File: config.mk
export PLATFORM = asap7
export DESIGN_NAME = vm_ctrl_param
export DESIGN_NICKNAME = d
export VERILOG_FILES = /design/src/rtl/vm_ctrl_param_pkg.sv /design/src/rtl/vm_coin_timer.sv /design/src/rtl/vm_ctrl_param.sv
export SDC_FILE = /design/constraint.sdc
export NUM_CORES = 1
export LEC_CHECK = 0
export BUFFER_PORTS_ARGS = -buffer_cell BUFx4_ASAP7_75t_R
export CORE_MARGIN = 2.5
export CORE_UTILIZATION = 31
export CORNER = BC
export CTS_BUF_LIST = BUFx8_ASAP7_75t_R
export DETAILED_ROUTE_END_ITERATION = 16
export GPL_ROUTABILITY_DRIVEN = 0
export PLACE_DENSITY = 0.47
export SYNTH_ARGS = -nofsm -noshare
export SYNTH_HDL_FRONTEND = slang
export SYNTH_HIERARCHICAL = 1
export SYNTH_MINIMUM_KEEP_SIZE = 0
export SYNTH_SLANG_ARGS = --single-unit
File: constraint.sdc
# times in ps, capacitances in fF
create_clock -name clk -period 380 [get_ports clk]
set_clock_uncertainty 5 [all_clocks]
set_input_delay 57 -clock clk [delete_from_list [all_inputs] [get_ports clk]]
set_output_delay 57 -clock clk [all_outputs]
set_load 2 [all_outputs]
File: src/rtl/vm_ctrl_param_pkg.sv
// Shared types for the parametrised vending-machine controller:
// controller states, front-panel status codes and coin encodings.
package vm_ctrl_param_pkg;

  typedef enum logic [2:0] {
    S_IDLE    = 3'd0,
    S_CHECK   = 3'd1,
    S_COLLECT = 3'd2,
    S_VEND    = 3'd3,
    S_REFUND  = 3'd4
  } state_e;

  typedef enum logic [1:0] {
    ST_NONE         = 2'd0,
    ST_AVAILABLE    = 2'd1,
    ST_OUT_OF_STOCK = 2'd2,
    ST_INSUFFICIENT = 2'd3
  } status_e;

  typedef enum logic [1:0] {
    COIN_INVALID = 2'd0,
    COIN_NICKEL  = 2'd1,
    COIN_DIME    = 2'd2,
    COIN_QUARTER = 2'd3
  } coin_e;

  // Wide enough for the largest coin (25 cents).
  localparam int COIN_VAL_W = 5;

  // Face value of a coin in cents; an invalid code is worth nothing.
  function automatic logic [COIN_VAL_W-1:0] coin_value(input coin_e c);
    case (c)
      COIN_NICKEL:  return 5'd5;
      COIN_DIME:    return 5'd10;
      COIN_QUARTER: return 5'd25;
      default:      return 5'd0;
    endcase
  endfunction

endpackage

File: src/rtl/vm_coin_timer.sv
// Idle timer for the coin-collection phase: loads TIMEOUT, counts down
// towards zero and flags when it has run out.
module vm_coin_timer
  import vm_ctrl_param_pkg::*;
#(
  parameter int TIMEOUT = 255,
  localparam int TW = (TIMEOUT > 0) ? $clog2(TIMEOUT + 1) : 1
) (
  input  logic clk,
  input  logic hrst_n,
  input  logic load,
  input  logic dec,
  output logic zero
);

  logic [TW-1:0] count_q;
  logic [TW-1:0] count_d;

  // Reload wins over decrement; the count saturates at zero.
  always_comb begin
    count_d = count_q;
    if (load) begin
      count_d = TW'(TIMEOUT);
    end else if (dec && (count_q != '0)) begin
      count_d = count_q - TW'(1);
    end
  end

  // Counter register, starts full out of reset.
  always_ff @(posedge clk or negedge hrst_n) begin
    if (!hrst_n) begin
      count_q <= TW'(TIMEOUT);
    end else begin
      count_q <= count_d;
    end
  end

  assign zero = (count_q == '0);

endmodule

File: src/rtl/vm_ctrl_param.sv
// Vending-machine controller: selection check, coin collection with idle
// timeout, dispense with change, refund, and supplier restock of the
// per-slot stock and price tables.
module vm_ctrl_param
  import vm_ctrl_param_pkg::*;
#(
  parameter int N_ITEMS       = 8,
  parameter int CAP           = 16,
  parameter int PRICE_W       = 16,
  parameter int TIMEOUT       = 255,
  parameter int DEFAULT_PRICE = 50,
  localparam int IW = (N_ITEMS > 1) ? $clog2(N_ITEMS) : 1,
  localparam int SW = $clog2(CAP + 1)
) (
  input  logic               clk,
  input  logic               hrst_n,
  input  logic               srst,
  input  logic               sel_valid,
  input  logic [IW-1:0]      sel_idx,
  input  logic               coin_valid,
  input  logic [1:0]         coin,
  input  logic               confirm,
  input  logic               cancel,
  input  logic               restock_valid,
  input  logic [IW-1:0]      restock_idx,
  input  logic [SW-1:0]      restock_count,
  input  logic [PRICE_W-1:0] restock_price,
  output logic [1:0]         status,
  output logic [PRICE_W-1:0] price_out,
  output logic [PRICE_W-1:0] credit,
  output logic               coin_rej,
  output logic               vend_valid,
  output logic [IW-1:0]      vend_idx,
  output logic               change_valid,
  output logic [PRICE_W-1:0] change_amt,
  output logic               restock_ack,
  output logic               restock_err,
  output logic               busy
);

  // Money is handled one bit wider than PRICE_W so overflow and borrow
  // are visible; stock likewise one bit wider than SW.
  localparam int CW = PRICE_W + 1;
  localparam int SX = SW + 1;

  state_e             state_q, state_d;
  status_e            status_q, status_d;
  logic [IW-1:0]      sel_q, sel_d;
  logic [PRICE_W-1:0] price_out_q, price_out_d;
  logic [PRICE_W-1:0] credit_q, credit_d;
  logic [PRICE_W-1:0] change_amt_q, change_amt_d;
  logic [IW-1:0]      vend_idx_q, vend_idx_d;
  logic               coin_rej_q, coin_rej_d;
  logic               vend_valid_q, vend_valid_d;
  logic               change_valid_q, change_valid_d;
  logic               restock_ack_q, restock_ack_d;
  logic               restock_err_q, restock_err_d;
  logic               busy_q, busy_d;

  logic [SW-1:0]      stock_q [N_ITEMS];
  logic [SW-1:0]      stock_d [N_ITEMS];
  logic [PRICE_W-1:0] price_q [N_ITEMS];
  logic [PRICE_W-1:0] price_d [N_ITEMS];

  logic               sel_ok, rs_ok;
  logic [IW-1:0]      sel_rd, rs_rd;
  logic [CW-1:0]      coin_val, coin_sum, change_diff;
  logic               coin_ok, change_pos;
  logic [SX-1:0]      restock_sum, stock_dec;
  logic               timer_load, timer_dec, timer_zero;

  // When N_ITEMS is a power of two every index is a real slot, so the
  // range check would be constant; only build it when it can fail.
  if (N_ITEMS == (1 << IW)) begin : g_idx_pow2
    assign sel_ok = 1'b1;
    assign rs_ok  = 1'b1;
  end else begin : g_idx_range
    assign sel_ok = (int'(sel_q) < N_ITEMS);
    assign rs_ok  = (int'(restock_idx) < N_ITEMS);
  end

  // Table reads always use an in-range index.
  assign sel_rd = sel_ok ? sel_q : '0;
  assign rs_rd  = rs_ok ? restock_idx : '0;

  assign coin_val    = CW'(coin_value(coin_e'(coin)));
  assign coin_sum    = {1'b0, credit_q} + coin_val;
  assign coin_ok     = (coin_val != '0) && !coin_sum[PRICE_W];
  assign change_diff = {1'b0, credit_q} - {1'b0, price_out_q};
  assign change_pos  = !change_diff[PRICE_W] && (change_diff[PRICE_W-1:0] != '0);
  assign restock_sum = {1'b0, stock_q[rs_rd]} + {1'b0, restock_count};
  assign stock_dec   = {1'b0, stock_q[sel_rd]} - SX'(1);

  vm_coin_timer #(
    .TIMEOUT (TIMEOUT)
  ) u_timer (
    .clk    (clk),
    .hrst_n (hrst_n),
    .load   (timer_load),
    .dec    (timer_dec),
    .zero   (timer_zero)
  );

  // Next-state, table updates and pulse outputs for the controller.
  always_comb begin
    state_d        = state_q;
    status_d       = status_q;
    sel_d          = sel_q;
    price_out_d    = price_out_q;
    credit_d       = credit_q;
    change_amt_d   = change_amt_q;
    vend_idx_d     = vend_idx_q;
    coin_rej_d     = 1'b0;
    vend_valid_d   = 1'b0;
    change_valid_d = 1'b0;
    restock_ack_d  = 1'b0;
    restock_err_d  = 1'b0;
    stock_d        = stock_q;
    price_d        = price_q;
    timer_load     = 1'b0;
    timer_dec      = 1'b0;

    // Coins are only taken while collecting; anywhere else they bounce.
    if (coin_valid && (state_q != S_COLLECT)) begin
      coin_rej_d = 1'b1;
    end

    case (state_q)
      S_IDLE: begin
        if (restock_valid) begin
          if (!rs_ok || (restock_sum > SX'(CAP))) begin
            restock_err_d = 1'b1;
          end else begin
            restock_ack_d = 1'b1;
            stock_d[rs_rd] = restock_sum[SW-1:0];
            if (restock_price != '0) begin
              price_d[rs_rd] = restock_price;
            end
          end
        end else if (sel_valid) begin
          sel_d   = sel_idx;
          state_d = S_CHECK;
        end
      end

      S_CHECK: begin
        if (srst) begin
          state_d = S_IDLE;
        end else if (!sel_ok || (stock_q[sel_rd] == '0)) begin
          status_d = ST_OUT_OF_STOCK;
          state_d  = S_IDLE;
        end else begin
          status_d    = ST_AVAILABLE;
          price_out_d = price_q[sel_rd];
          timer_load  = 1'b1;
          state_d     = S_COLLECT;
        end
      end

      S_COLLECT: begin
        // A coin is banked even when the cycle also ends collection, so
        // it is included in whatever is vended or refunded next.
        if (coin_valid && coin_ok) begin
          credit_d   = coin_sum[PRICE_W-1:0];
          timer_load = 1'b1;
        end else begin
          timer_dec = 1'b1;
          if (coin_valid) begin
            coin_rej_d = 1'b1;
          end
        end

        // Confirm is judged on the credit held before this cycle's coin.
        if (srst || cancel || timer_zero) begin
          state_d = S_REFUND;
        end else if (confirm) begin
          if (credit_q >= price_out_q) begin
            state_d = S_VEND;
          end else begin
            status_d = ST_INSUFFICIENT;
          end
        end
      end

      S_VEND: begin
        vend_valid_d = 1'b1;
        vend_idx_d   = sel_q;
        if (!stock_dec[SW]) begin
          stock_d[sel_rd] = stock_dec[SW-1:0];
        end
        if (change_pos) begin
          change_valid_d = 1'b1;
          change_amt_d   = change_diff[PRICE_W-1:0];
        end
        credit_d = '0;
        status_d = ST_NONE;
        state_d  = S_IDLE;
      end

      S_REFUND: begin
        if (credit_q != '0) begin
          change_valid_d = 1'b1;
          change_amt_d   = credit_q;
        end
        credit_d = '0;
        status_d = ST_NONE;
        state_d  = S_IDLE;
      end

      default: begin
        state_d = S_IDLE;
      end
    endcase

    busy_d = (state_d != S_IDLE);
  end

  // Controller state and registered outputs; reset drops any pending pulse.
  always_ff @(posedge clk or negedge hrst_n) begin
    if (!hrst_n) begin
      state_q        <= S_IDLE;
      status_q       <= ST_NONE;
      sel_q          <= '0;
      price_out_q    <= '0;
      credit_q       <= '0;
      change_amt_q   <= '0;
      vend_idx_q     <= '0;
      coin_rej_q     <= 1'b0;
      vend_valid_q   <= 1'b0;
      change_valid_q <= 1'b0;
      restock_ack_q  <= 1'b0;
      restock_err_q  <= 1'b0;
      busy_q         <= 1'b0;
    end else begin
      state_q        <= state_d;
      status_q       <= status_d;
      sel_q          <= sel_d;
      price_out_q    <= price_out_d;
      credit_q       <= credit_d;
      change_amt_q   <= change_amt_d;
      vend_idx_q     <= vend_idx_d;
      coin_rej_q     <= coin_rej_d;
      vend_valid_q   <= vend_valid_d;
      change_valid_q <= change_valid_d;
      restock_ack_q  <= restock_ack_d;
      restock_err_q  <= restock_err_d;
      busy_q         <= busy_d;
    end
  end

  // Stock and price tables; every slot starts empty at the default price.
  always_ff @(posedge clk or negedge hrst_n) begin
    if (!hrst_n) begin
      for (int i = 0; i < N_ITEMS; i++) begin
        stock_q[i] <= '0;
        price_q[i] <= PRICE_W'(DEFAULT_PRICE);
      end
    end else begin
      stock_q <= stock_d;
      price_q <= price_d;
    end
  end

  assign status       = status_q;
  assign price_out    = price_out_q;
  assign credit       = credit_q;
  assign coin_rej     = coin_rej_q;
  assign vend_valid   = vend_valid_q;
  assign vend_idx     = vend_idx_q;
  assign change_valid = change_valid_q;
  assign change_amt   = change_amt_q;
  assign restock_ack  = restock_ack_q;
  assign restock_err  = restock_err_q;
  assign busy         = busy_q;

endmodule

**Yosys cells after proc, flatten, opt, wreduce, memory -nomap -nowiden**

Cells that the tools add are included.

- Bits in registers: 241
- Bits in latches: 0
- Memory bits (writable): 0
- Memory bits (read-only): 0
- Input bits: 37
- Output and inout port bits: 59
- Logic and storage cells: 162
- Memories kept: 0

- $add $sub $neg: 5
- $mul: 0
- Divide/modulo/power cells: 0
- Order comparisons: 6
- Equality and inequality tests: 18
- Shift operators: 0
- Multiplexer cells: 64
- Bitwise logic cells: 6
- Reduce and logical (&&, ||, !) cells: 33

Operator list:

| kind | number |
|---|---|
| bitwise mux 128 bit | 1 |
| 2-to-1 mux 40 bit | 3 |
| 2-to-1 mux 16 bit | 6 |
| bitwise mux 40 bit | 2 |
| one-hot mux 40 bit (2 select lines) | 1 |
| one-hot mux 16 bit (2 select lines) | 2 |
| binary-select mux 16 bit (select 3 bit) | 1 |
| demux 16 bit (select 3 bit) | 1 |
| nonzero test 16 bit | 3 |
| binary-select mux 5 bit (select 3 bit) | 2 |
| demux 5 bit (select 3 bit) | 2 |
| 2-to-1 mux 5 bit | 6 |
| != test 2 bit, second input constant | 10 |
| 2-to-1 mux 1 bit | 18 |
| adder 16 x 5 -> 17 bit | 1 |
| nonzero test 17 bit | 1 |
| subtractor 16 x 16 -> 17 bit | 1 |
| greater-or-equal comparator 16 bit | 1 |
| 2-to-1 mux 8 bit | 2 |
| 2-to-1 mux 3 bit | 5 |
| one-hot mux 5 bit (3 select lines) | 1 |
| 2-to-1 mux 2 bit | 7 |
| one-hot mux 3 bit (3 select lines) | 1 |
| AND reduction 3 bit | 3 |
| other kinds (29) | 51 |

**Depth between registers and ports, before layout**

Gate-level depths: netlist of run 1.

- Depth in word-level cells: 11
- Gate-level depth with buffers: 17

**By module**

Netlist of run 1, hierarchy kept.

Modules (own cells, without submodules):

| module | instances | cells an instance | area an instance (um2) |
|---|---|---|---|
| vm_ctrl_param | 1 | 1665 | 221.674 |
| vm_coin_timer | 1 | 49 | 7.232 |

**Worst setup path after synthesis of run 1**

No wires, ideal clock.

- Kind: input to register
- Start: in restock_idx[1]
- End: reg price_q[53] (netlist bit)
- Library setup time: 14.6 ps
- Data arrival time: 386.2 ps
- Data required time: 360.4 ps
- Setup slack: -25.9 ps
- Stages: 16
- Path buffers: 4
- Path through: BUFx6f INVx3 AND2x4 OA211x2 OR4x1 MAJx2 MAJx2 MAJx2 INVx1 FAx1 BUFx2 OAI22x1 BUFx6f AND5x2 BUFx6f OA21x2

- Cells in the longest elaborated chain, start to end: 8
- Elaborated cells on any way between the ends: 14

Ends and longest elaborated chain:

| what | line | source |
|---|---|---|
| start, declared | vm_ctrl_param.sv:25 | `input logic [IW-1:0] restock_idx,` |
| inverter 3 -> 4 bit (not written as such) (*) | vm_ctrl_param.sv:91, vm_ctrl_param.sv:137 |  |
| binary-select mux 5 bit (select 3 bit) | vm_ctrl_param.sv:91 | `assign restock_sum = {1'b0, stock_q[rs_rd]} + {1'b0, restock_count};` |
| 2-to-1 mux 5 bit (not written as such) (2 in series) | vm_ctrl_param.sv:91 |  |
| adder 5 x 5 -> 6 bit | vm_ctrl_param.sv:91 |  |
| greater-than comparator 6 x 5 -> 1 bit | vm_ctrl_param.sv:131 | `if (!rs_ok \|\| (restock_sum > SX'(CAP))) begin` |
| inverter 1 bit (no line) | -- |  |
| AND reduction 4 bit (no line) | -- |  |
| end signal, assigned by index | vm_ctrl_param.sv:256 | `price_q[i] <= PRICE_W'(DEFAULT_PRICE);` |
| end signal, assigned | vm_ctrl_param.sv:260 | `price_q <= price_d;` |
| end, declared | vm_ctrl_param.sv:62 | `logic [PRICE_W-1:0] price_q [N_ITEMS];` |

Mark *: on every way between the ends. The rest lies on a longest branch, timed or not. The select of a mux whose other input is x is not followed.
A chain may end at the register's enable or synchronous reset.

**Final worst setup path of run 1**

- Start: reg stock_q[5] (netlist bit)
- End: reg price_q[91] (netlist bit)

- Cells in the longest elaborated chain, start to end: 7

Ends and longest elaborated chain:

| what | line | source |
|---|---|---|
| start, declared | vm_ctrl_param.sv:60 | `logic [SW-1:0] stock_q [N_ITEMS];` |
| start signal, assigned | vm_ctrl_param.sv:259 | `stock_q <= stock_d;` |
| binary-select mux 5 bit (select 3 bit) | vm_ctrl_param.sv:91 |  |
| 2-to-1 mux 5 bit (not written as such) (2 in series) | vm_ctrl_param.sv:91 |  |
| adder 5 x 5 -> 6 bit | vm_ctrl_param.sv:91 |  |
| greater-than comparator 6 x 5 -> 1 bit | vm_ctrl_param.sv:131 |  |
| inverter 1 bit (no line) | -- |  |
| AND reduction 4 bit (no line) | -- |  |

No other way between the ends. The select of a mux whose other input is x is not followed.

==> flow_summary_export.csv, run 1 <==
group,metric,value,unit
setup_path,r2r_cells,16,
detailed_routing,viasPerCell,7.64,
job,cap_violations,0,
global_route,globalRouteOverflowTotal,0,
detailed_routing,vias,17787,
setup_path,worst-setup-path-type,"reg -> reg",
clock_tree,cts.sinks,241,
global_route,grt_start_max_net_pins,130,
setup_path,cp.depth,16,
floorplan,die_x,32.2,um
setup_path,path_cells,"NOR2x1 -> AO21x1 -> AO32x1 -> OA21x2 -> MAJx2 -> MAJx2 -> MAJx2 -> INVx2 -> FAx1 -> OR4x1 -> OAI22x1 -> BUFx6f -> BUFx3 -> AND5x2 -> BUFx6f -> OA21x2",
floorplan,core-area,725,um^2
power_and_ir_drop,pwr-share-comb,51.5,%
placement,portBuffers,95,
final_layout,layout.nets,2098,
final_layout,antenna_cells,0,
synthesis,yosys_warnings,33,
floorplan,fp-row-count,99,
sta,period_needed,379,ps
setup_path,end_kind,"flop",
global_route,grt_usage,7.23,%
clock_tree,cts_tree,"built",
clock_tree,root_buffer,"BUFx8",
synthesis,syn_area,229,um^2
synthesis,async_flop_share,100,%
detailed_routing,drt_wl_total,6550,um
sta,setup_tns,0,ps
clock_tree,cts_made_buffers,31,
power_and_ir_drop,power.density,21200,nW/um^2
synthesis,yosys_register_bits,241,
setup_path,critPathMaxStageDelay,50,ps
setup_path,crit_family,"compound AO/OA/AOI/OAI gates",
placement,hpwl,4560,um
power_and_ir_drop,p_switching,2.13,mW
detailed_routing,drc_errors,0,
synthesis,yosys-top-cells-area,"DFFASRHQNx1, OA21x2, AO21x1",
setup_path,arrival,427,ps
final_layout,synthToLayoutAreaGrowth,16.0,%
synthesis,yosysTopAreaCell,"DFFASRHQNx1",
floorplan,die_h,32.2,um
power_and_ir_drop,pwr-share-seq,32.7,%
detailed_routing,ant_nets,0,
synthesis,synth_top_area_share,39.9,%
floorplan,die_area,1040,um^2
synthesis,synth_cells,1714,
setup_path,path_buf_inv,4,
floorplan,start_util,31.6,%
power_and_ir_drop,internal_power,3.50,mW
power_and_ir_drop,power.total,5.62,mW
sta,rsz0062_at_grt,"true",
clock_tree,ctsHtreeMaxLevel,1,
clock_tree,clk_latency,68,ps
synthesis,ys.flop_type,"DFFASRHQNx1",
global_route,grt_pass1_vias,15440,
power_and_ir_drop,p_clk_share,15.8,%
floorplan,io_pins,96,
sta,finalCritPeriodShare,99.9,%
hold_path,hp-class,"in -> async",
sta,max_clock_freq,2640,MHz
synthesis,syn_avg_cell_area,0.134,um^2
synthesis,ys_types,45,
sta,setup_viol,0,
final_layout,drive_above_1_share,31.9,%
power_and_ir_drop,p_leak,144,nW
sta,drv_slew,0,
global_route,grt_pass1_wl,9480,um
sta,hold_violations,0,
detailed_routing,dr.pass1.iters,4,
power_and_ir_drop,p_sw_share,37.8,%
clock_tree,ctsLongestPathBuffers,3,
status,status,"complete, no violations",
sta,worst_pin_slew,215,ps
clock_tree,clk_pin_slew,13,ps
setup_path,crit_required,427,ps
setup_path,cp_slowest_cell,"DFFASRHQNx1",
detailed_routing,drtIter0Drc,406,
setup_path,crit_fanout,9,
power_and_ir_drop,ir_drop,7360,uV
sta,slew_headroom,32.8,%
detailed_routing,wl_per_cell,2.81,um
setup_path,timing.critical_path.mode_cell,"MAJx2",
synthesis,ys_seq_area_share,39.9,%
setup_path,critPathLaunchType,"flop",
[layout make-up]
class / instances / area (um^2)
fill: 3671 / 459
multi-input combinational: 1067 / 114
sequential: 241 / 91.4
timing repair buffer: 234 / 23.8
inverter: 240 / 10.6
tie: 241 / 10.5
clock buffer: 42 / 7.35
tap: 248 / 7.23
clock inverter: 14 / 0.831
[placed cells by master, fill, tap and decap left out, drive strengths merged, types with 43 or more instances in the layout]
cell,Yosys,final
BUF,164,276
TIEHI,2,241
AND4,44,44
OA21,149,149
OA211,98,98
OR3,59,59
OAI22,43,43
OR4,107,107
NAND2,107,107
INV,240,254
AOI22,43,43
NOR2,60,60
AO21,138,138
DFFASRHQN,241,241
[cells in the mapped netlist, drive strengths merged (3+ instances only)]
master and number:
MAJ 11, AO22 3, OA21 149, OR2 12, OR3 59, AND3 38, NOR2 60, AO211 3
OR4 107, XOR2 3, OAI22 43, FA 5, AND2 42, AND5 9, AOI21 9, AO21 138
OAI21 24, INV 240, AO221 5, OR5 3, OA211 98, BUF 164, AOI22 43, DFFASRHQN 241
NAND2 107, XNOR2 36, AO32 5, AND4 44
[power by group through the flow]
stage / Combinational [mW] / Clock [mW] / Sequential [mW]
after floorplan: 2.35 / 0 / 1.80
after global placement: 2.82 / 0 / 1.86
after detailed placement: 2.83 / 0 / 1.86
after CTS: 2.83 / 0.901 / 1.84
after global routing: 3.02 / 0.936 / 1.87
final: 2.89 / 0.889 / 1.84
[metrics by stage]
| stage | instances | hold slack (ps) | cell area (um^2) | util (%) | setup WS (ps) |
|---|---|---|---|---|---|
| floorplan | 1953 | 26.2 | 240 | - | -9.91 |
| global placement | 2250 | 33.6 | 255 | 35.2 | -34.2 |
| detailed placement | 2250 | 33.7 | 255 | 35.2 | -34.5 |
| CTS | 2311 | 1.44 | 264 | 36.4 | 6.58 |
| global route | 2327 | 4.43 | 266 | 36.7 | -4.47 |
| finish | 2327 | 9.51 | 266 | 36.7 | 0.518 |
[sequential cells by signal (all words and copies together), names as in the netlist]
signal,flops
busy,1
change_amt,16
change_valid,1
coin_rej,1
credit,16
price_out,16
price_q,128
restock_ack,1
restock_err,1
sel_q,3
state_q,3
status,2
stock_q,40
u_timer/count_q,8
vend_idx,3
vend_valid,1
[cells by family after synthesis]
logic type               Yosys count  share of synthesized area (%)
other                              2                         0.0382
buffers and inverters            404                           10.4
flip-flops                       241                           39.9
XOR/XNOR                          39                           2.73
adder cells (fa/ha/maj)           16                           1.08
AO/OA/AOI/OAI                    528                           25.7
AND/OR/NAND/NOR                  484                           20.1
[worst register-to-register path, delay by kind of cell (launching register included)]
| family | cells | stage delay, ps |
|---|---|---|
| buffers and inverters | 4 | 59 |
| and+or+nand+nor | 3 | 74 |
| AOI/OAI and AO/OA | 5 | 98 |
| adders and majority gates | 4 | 78 |
| DFF | 1 | 50 |
[worst paths after layout]
check                       startpoint              to  slack, ps
max                         stock_q[5]     price_q[91]        0.5
min                             hrst_n  change_amt[13]         10
max reg2reg                 stock_q[5]     price_q[91]        0.5
min reg2reg                stock_q[34]     stock_q[34]         34
max in group asynchronous       hrst_n     stock_q[28]        228
min in group clk             sel_valid      state_q[0]         10
[what timing repair did]
action,CTS,global route
hold buffers,5,1
hold endpoints to repair,10,7
endpoints found under the setup margin,0,67
gates resized for setup,0,4
setup buffers,0,11
[metal layers]
metal	wire length [um]	GRT usage (%)
M2	2700	17.4
M3	3140	14.4
M4	492	1.56
M5	217	1.77
M6	0	0
M7	0	0
No activity file was read; power rests on OpenSTA's default activity.
==> run 2: changes to the inputs <==
--- a/config.mk
+++ b/config.mk
@@ -5,6 +5,7 @@
 export SDC_FILE = /design/constraint.sdc
 export NUM_CORES = 1
 export LEC_CHECK = 0
+export ABC_AREA = 1
 export BUFFER_PORTS_ARGS = -buffer_cell BUFx4_ASAP7_75t_R
 export CORE_MARGIN = 2.5
 export CORE_UTILIZATION = 31
@@ -12,7 +13,8 @@
 export CTS_BUF_LIST = BUFx8_ASAP7_75t_R
 export DETAILED_ROUTE_END_ITERATION = 16
 export GPL_ROUTABILITY_DRIVEN = 0
-export PLACE_DENSITY = 0.47
+export GPL_TIMING_DRIVEN = 0
+export PLACE_DENSITY = 0.45
 export SYNTH_ARGS = -nofsm -noshare
 export SYNTH_HDL_FRONTEND = slang
 export SYNTH_HIERARCHICAL = 1
==> constraint.sdc (replaced) <==
# times in ps, capacitances in fF
create_clock -name clk -period 480 [get_ports clk]
set_clock_uncertainty 5 [all_clocks]
set_input_delay 72 -clock clk [delete_from_list [all_inputs] [get_ports clk]]
set_output_delay 72 -clock clk [all_outputs]
set_load 2 [all_outputs]
==> run 2 against run 1 <==
First-iteration DRC count down 19%; clock power down 18%; maximum frequency down 18%; design area up 9.6%; critical endpoint is now u_timer/count_q[7].
==> flow_summary_export.csv, run 2 <==
group,metric,value,unit
status,status,"complete, no violations",
synthesis,yosys-top-cells-area,"DFFASRHQNx1, NAND3x1, OAI21x1",
detailed_routing,ant_nets,0,
floorplan,die_h,33.7,um
final_layout,final_cell_mix,"INVx1, NAND2x1, DFFASRHQNx1, TIEHIx1, OAI21x1",
placement,portBuffers,79,
synthesis,ys_seq_area_share,35.8,%
clock_tree,ctsLongestPathBuffers,3,
floorplan,fp-row-count,105,
setup_path,reg2reg_from,"sel_q[1]",
final_layout,max_flop_register,"price_q",
synthesis,yosys_warnings,33,
sta,slew_headroom,35.6,%
synthesis,yosysTopAreaCell,"DFFASRHQNx1",
final_layout,layout.nets,2325,
sta,setup_tns,0,ps
job,cap_violations,0,
detailed_routing,drt_wl_total,7200,um
detailed_routing,viasPerCell,7.15,
setup_path,crit_required,525,ps
clock_tree,cts_tree,"built",
global_route,grt_usage,7.40,%
setup_path,crit_end,"u_timer/count_q[7]",
synthesis,yosys_register_bits,241,
global_route,grt_start_max_net_pins,91,
sta,max_clock_freq,2170,MHz
synthesis,async_flop_share,100,%
synthesis,synth_cells,1925,
power_and_ir_drop,p_leak,152,nW
clock_tree,clk_latency,64,ps
setup_path,cp_slowest_cell,"DFFASRHQNx1",
floorplan,core-area,811,um^2
power_and_ir_drop,ir_drop,3120,uV
power_and_ir_drop,power.density,15300,nW/um^2
final_layout,finalInstanceArea,291,um^2
final_layout,antenna_cells,0,
detailed_routing,vias,18374,
clock_tree,clk_pin_slew,13,ps
clock_tree,cts.sinks,241,
placement,hpwl,5650,um
setup_path,worst-setup-path-type,"reg -> reg",
detailed_routing,wl_per_cell,2.80,um
synthesis,syn_area,255,um^2
setup_path,critPathMaxStageDelay,59,ps
detailed_routing,drtIter0Drc,329,
clock_tree,root_buffer,"BUFx8",
final_layout,largest_registers,"price_q (128), stock_q (40)",
sta,worst_pin_slew,206,ps
sta,whs,16.2,ps
final_layout,largest_reg_flops,128,
sta,rsz0062_at_grt,"false",
synthesis,synth_most_common_cell,"INVx1",
placement,postPlaceCellArea,282,um^2
setup_path,r2r_cells,17,
synthesis,ys.flop_type,"DFFASRHQNx1",
final_layout,drive_above_1_share,20.7,%
setup_path,startpoint,"sel_q[1]",
floorplan,start_util,31.4,%
sta,finalWorstSetupSlack,19.8,ps
hold_path,hp-class,"in -> async",
global_route,grt_pass1_wl,10400,um
clock_tree,ctsHtreeMaxLevel,2,
placement,place_ws,-11.5,ps
floorplan,die_x,33.7,um
setup_path,arrival,505,ps
clock_tree,ctsHoldBuffers,1,
clock_tree,cts_setup_buffers,0,
clock_tree,cts-resized-gates,0,
setup_path,rrSetupSlack,20,ps
setup_path,critPathLaunchType,"flop",
synthesis,synth_common_cells,"INVx1, NAND2x1, DFFASRHQNx1",
setup_path,end_kind,"flop",
setup_path,timing.critical_path.mode_cell,"NAND2x1",
detailed_routing,dr.pass1.iters,4,
sta,drv_slew,0,
synthesis,ys_types,41,
synthesis,syn_avg_cell_area,0.133,um^2
setup_path,reg2reg_to,"u_timer/count_q[7]",
floorplan,die_area,1130,um^2
setup_path,path_cells,"INVx1 -> NAND2x1 -> INVx1 -> OA21x2 -> OA21x2 -> OR4x1 -> NOR2x1 -> NAND3x1 -> AND2x2 -> NAND2x1 -> BUFx2 -> NAND2x1 -> BUFx2 -> INVx1 -> NAND2x1 -> NOR2x1 -> NOR2x1",
final_layout,n_fill_cell,4125,
global_route,grt_pass1_vias,16327,
clock_tree,cts_made_buffers,34,
sta,period_needed,460,ps
detailed_routing,drc_errors,0,
global_route,globalRouteOverflowTotal,0,
final_layout,synthToLayoutAreaGrowth,14.1,%
final_layout,layout_commonest_cell,"INVx1",
synthesis,synth_top_area_share,35.8,%
sta,finalCritPeriodShare,95.9,%
floorplan,io_pins,96,
sta,hold_violations,0,
setup_path,crit_fanout,10,
sta,setup_viol,0,
run 2: changes by cell type in the layout (fill, tap and decap cells not counted), sizes merged, moves of 43 or more:
cell	before	now
OAI21	24	206
NAND3	2	180
NAND2	107	252
OR4	107	20
OA211	98	18
INV	254	321
OR3	59	1
NOR2	60	114
AOI22	43	0
run 2: layout make-up:
| type | count | area, um^2 | area share [%] |
|---|---|---|---|
| inverter | 307 | 13.5 | 4.63 |
| multi-input combinational | 1242 | 138 | 47.5 |
| clock buffer | 43 | 7.52 | 2.58 |
| timing repair buffer | 83 | 9.14 | 3.14 |
| buffer | 133 | 11.9 | 4.07 |
| tie | 241 | 10.5 | 3.62 |
| sequential | 241 | 91.4 | 31.4 |
| clock inverter | 15 | 1.15 | 0.396 |
| tap | 263 | 7.67 | 2.63 |
run 2: power by group:
group	switching, mW	internal, mW	total (mW)
clock network	0.313	0.414	0.727
registers	0.166	1.11	1.28
logic	1.43	1.01	2.44
total	1.91	2.53	4.44
run 2: layer usage:
metal,track usage (%),vias up,part of all wire (%),routed length [um]
M1,-,6749,-,-
M2,18.1,10733,43,3070
M3,14.7,788,48,3450
M4,1.69,104,7.2,515
M5,1.36,0,2.3,162
M6,0,0,0,0
M7,0,-,0,0
run 2: worst min-delay path by stage:
stage                start          end  slack, ps  cells past startpoint
2_1_floorplan    status[0]    status[0]         32                      1
3_3_place_gp   price_q[97]  price_q[97]         33                      1
3_5_place_dp   price_q[97]  price_q[97]         33                      1
4_1_cts             hrst_n    credit[6]         12                      2
5_1_grt             hrst_n    credit[6]         11                      2
6_report            hrst_n    credit[6]         16                      2
run 2: cell families after synthesis:
family	count (synthesis)	synth area share, %
and+or+nand+nor	667	28.4
AOI/OAI and AO/OA	531	23.0
buffers and inverters	440	9.93
DFF	241	35.8
xor gates and xnor gates	38	2.39
adders and majority gates	6	0.451
other	2	0.0343
run 2: stage by stage:
stage / total power [mW] / cells / utilization, %
6_report: 4.44 / 2568 / 35.9
4_1_cts: 4.47 / 2568 / 35.9
3_3_place_gp: 3.73 / 2506 / 34.7
3_5_place_dp: 3.74 / 2509 / 34.8
5_1_grt: 4.62 / 2568 / 35.9
2_1_floorplan: 3.27 / 2164 / -
run 2: critical path, delay by kind of cell, from the launching register on:
kind / cells / cell delay (ps)
DFF: 1 / 59
buffers and inverters: 5 / 143
and+or+nand+nor: 10 / 186
AOI/OAI and AO/OA: 2 / 39
==> run 3: changes to the inputs <==
--- a/config.mk
+++ b/config.mk
@@ -14,7 +14,7 @@
 export DETAILED_ROUTE_END_ITERATION = 16
 export GPL_ROUTABILITY_DRIVEN = 0
 export GPL_TIMING_DRIVEN = 0
-export PLACE_DENSITY = 0.45
+export PLACE_DENSITY = 0.5
 export SYNTH_ARGS = -nofsm -noshare
 export SYNTH_HDL_FRONTEND = slang
 export SYNTH_HIERARCHICAL = 1
==> run 3 against run 2 <==
Combinational power about the same; worst hold slack lost 3.0 ps; sequential cell count unchanged; cell count is essentially flat; utilization down 0.13 points; largest cell class unchanged; largest power group unchanged; highest routed layer unchanged.
==> flow_summary_export.csv, run 3 (synthesis results as in run 2) <==
group,metric,value,unit
floorplan,die_x,33.7,um
setup_path,crit_fanout,10,
setup_path,path_cells,"BUFx2 -> NAND2x1 -> OA21x2 -> AND2x2 -> FAx1 -> OA22x2 -> AOI211x1 -> AND2x2 -> NAND2x1 -> NOR2x1 -> NAND2x1 -> OAI21x1 -> OR2x2 -> BUFx2 -> NAND2x1 -> BUFx2 -> INVx1 -> NAND2x1 -> NOR2x1 -> NOR2x1",
detailed_routing,viasPerCell,7.15,
detailed_routing,drc_errors,0,
sta,hold_violations,0,
detailed_routing,vias,18359,
placement,hpwl,5470,um
clock_tree,ctsLongestPathBuffers,3,
floorplan,core-area,811,um^2
power_and_ir_drop,power.total,4.39,mW
sta,finalCritPeriodShare,95.8,%
sta,period_needed,460,ps
global_route,grt_pass1_wl,10200,um
final_layout,layout_commonest_cell,"INVx1",
sta,setup_viol,0,
final_layout,fin_util,35.7,%
setup_path,path_buf_inv,4,
final_layout,antenna_cells,0,
final_layout,final_cell_mix,"INVx1, NAND2x1, DFFASRHQNx1, TIEHIx1, OAI21x1",
power_and_ir_drop,p_sw_share,43.3,%
hold_path,hp-class,"in -> async",
power_and_ir_drop,p_clk_share,15.4,%
clock_tree,clk_latency,69,ps
floorplan,io_pins,96,
sta,whs,13.2,ps
detailed_routing,drtIter0Drc,361,
sta,setup_tns,0,ps
clock_tree,cts.sinks,241,
setup_path,reg2reg_to,"u_timer/count_q[7]",
sta,slew_headroom,29.4,%
setup_path,crit_family,"simple AND/OR/NAND/NOR gates",
setup_path,rrSetupSlack,20,ps
clock_tree,clk_pin_slew,11,ps
global_route,grt_pass1_vias,16219,
detailed_routing,wl_per_cell,2.73,um
power_and_ir_drop,internal_power,2.49,mW
setup_path,critPathMaxStageDelay,38,ps
setup_path,cp_slowest_cell,"DFFASRHQNx1",
power_and_ir_drop,p_leak,151,nW
setup_path,crit_required,528,ps
floorplan,die_h,33.7,um
floorplan,die_area,1130,um^2
floorplan,start_util,31.4,%
clock_tree,cts-resized-gates,0,
final_layout,drive_above_1_share,20.4,%
setup_path,critPathLaunchType,"flop",
setup_path,r2r_cells,20,
final_layout,synthToLayoutAreaGrowth,13.7,%
power_and_ir_drop,pwr-share-seq,29.1,%
clock_tree,cts_tree,"built",
final_layout,layout.nets,2321,
final_layout,max_flop_register,"price_q",
setup_path,end_kind,"flop",
detailed_routing,ant_nets,0,
clock_tree,root_buffer,"BUFx8",
sta,drv_slew,0,
job,cap_violations,0,
clock_tree,ctsHtreeMaxLevel,1,
power_and_ir_drop,ir_drop,4020,uV
clock_tree,cts_setup_buffers,0,
sta,rsz0062_at_grt,"false",
setup_path,arrival,508,ps
global_route,globalRouteOverflowTotal,0,
power_and_ir_drop,pwr-share-comb,55.5,%
placement,portBuffers,79,
global_route,grt_usage,7.20,%
sta,worst_pin_slew,226,ps
sta,max_clock_freq,2170,MHz
status,status,"complete, no violations",
detailed_routing,dr.pass1.iters,5,
power_and_ir_drop,power.density,15100,nW/um^2
clock_tree,ctsHoldBuffers,0,
setup_path,timing.critical_path.mode_cell,"NAND2x1",
power_and_ir_drop,p_switching,1.90,mW
final_layout,largest_reg_flops,128,
global_route,grt_start_max_net_pins,85,
final_layout,largest_registers,"price_q (128), stock_q (40)",
clock_tree,cts_made_buffers,31,
floorplan,fp-row-count,105,
final_layout,n_fill_cell,4027,
detailed_routing,drt_wl_total,7010,um
setup_path,worst-setup-path-type,"reg -> reg",
setup_path,reg2reg_from,"credit[0]",
## run 3: routing by layer
layer | vias to the layer above | global-route usage [%] | routed length [um]
M1 | 6744 | - | -
M2 | 10604 | 17.5 | 2910
M3 | 914 | 14.4 | 3370
M4 | 97 | 1.72 | 579
M5 | 0 | 1.25 | 158
M6 | 0 | 0 | 0
M7 | - | 0 | 0
## run 3: worst register-to-register path: cells and delay by family (launching register included)
family	cells	stage delay, ps
buffers and inverters	4	100
flip-flops	1	38
AO/OA/AOI/OAI	4	85
AND/OR/NAND/NOR	11	189
adder cells (fa/ha/maj)	1	28
## run 3: cell type report
type	count	area, um^2	area share, %
Multi-Input combinational cell	1242	138	47.7
Sequential cell	241	91.4	31.5
Inverter	307	13.5	4.64
Buffer	133	11.9	4.09
Tie cell	241	10.5	3.63
Timing Repair Buffer	82	9.07	3.13
Tap cell	263	7.67	2.64
Clock buffer	38	6.65	2.29
Clock inverter	20	1.06	0.367
## run 3: worst max path at each step
stage	slack [ps]	endpoint	cells past startpoint	from
2_1_floorplan	49	u_timer/count_q[7]	19	coin[0]
3_3_place_gp	-8	u_timer/count_q[7]	20	coin[0]
3_5_place_dp	-10	u_timer/count_q[7]	20	coin[0]
4_1_cts	20	u_timer/count_q[7]	20	credit[0]
5_1_grt	3	u_timer/count_q[7]	20	credit[0]
6_report	20	u_timer/count_q[7]	20	credit[0]
## run 3: stage by stage
| step | instance area, um^2 | setup WS (ps) | instances |
|---|---|---|---|
| 4_1_cts | 290 | 20.1 | 2567 |
| 2_1_floorplan | 266 | 49.1 | 2164 |
| 3_5_place_dp | 282 | -9.61 | 2509 |
| 3_3_place_gp | 281 | -8.10 | 2506 |
| 5_1_grt | 290 | 2.95 | 2567 |
| 6_report | 290 | 20.0 | 2567 |
## run 3: power groups by stage
stage | Combinational, mW | Clock, mW | Sequential [mW]
after detailed placement | 2.44 | 0 | 1.29
after global routing | 2.55 | 0.708 | 1.29
after CTS | 2.45 | 0.681 | 1.28
final | 2.43 | 0.675 | 1.28
after floorplan | 1.99 | 0 | 1.27
after global placement | 2.42 | 0 | 1.30
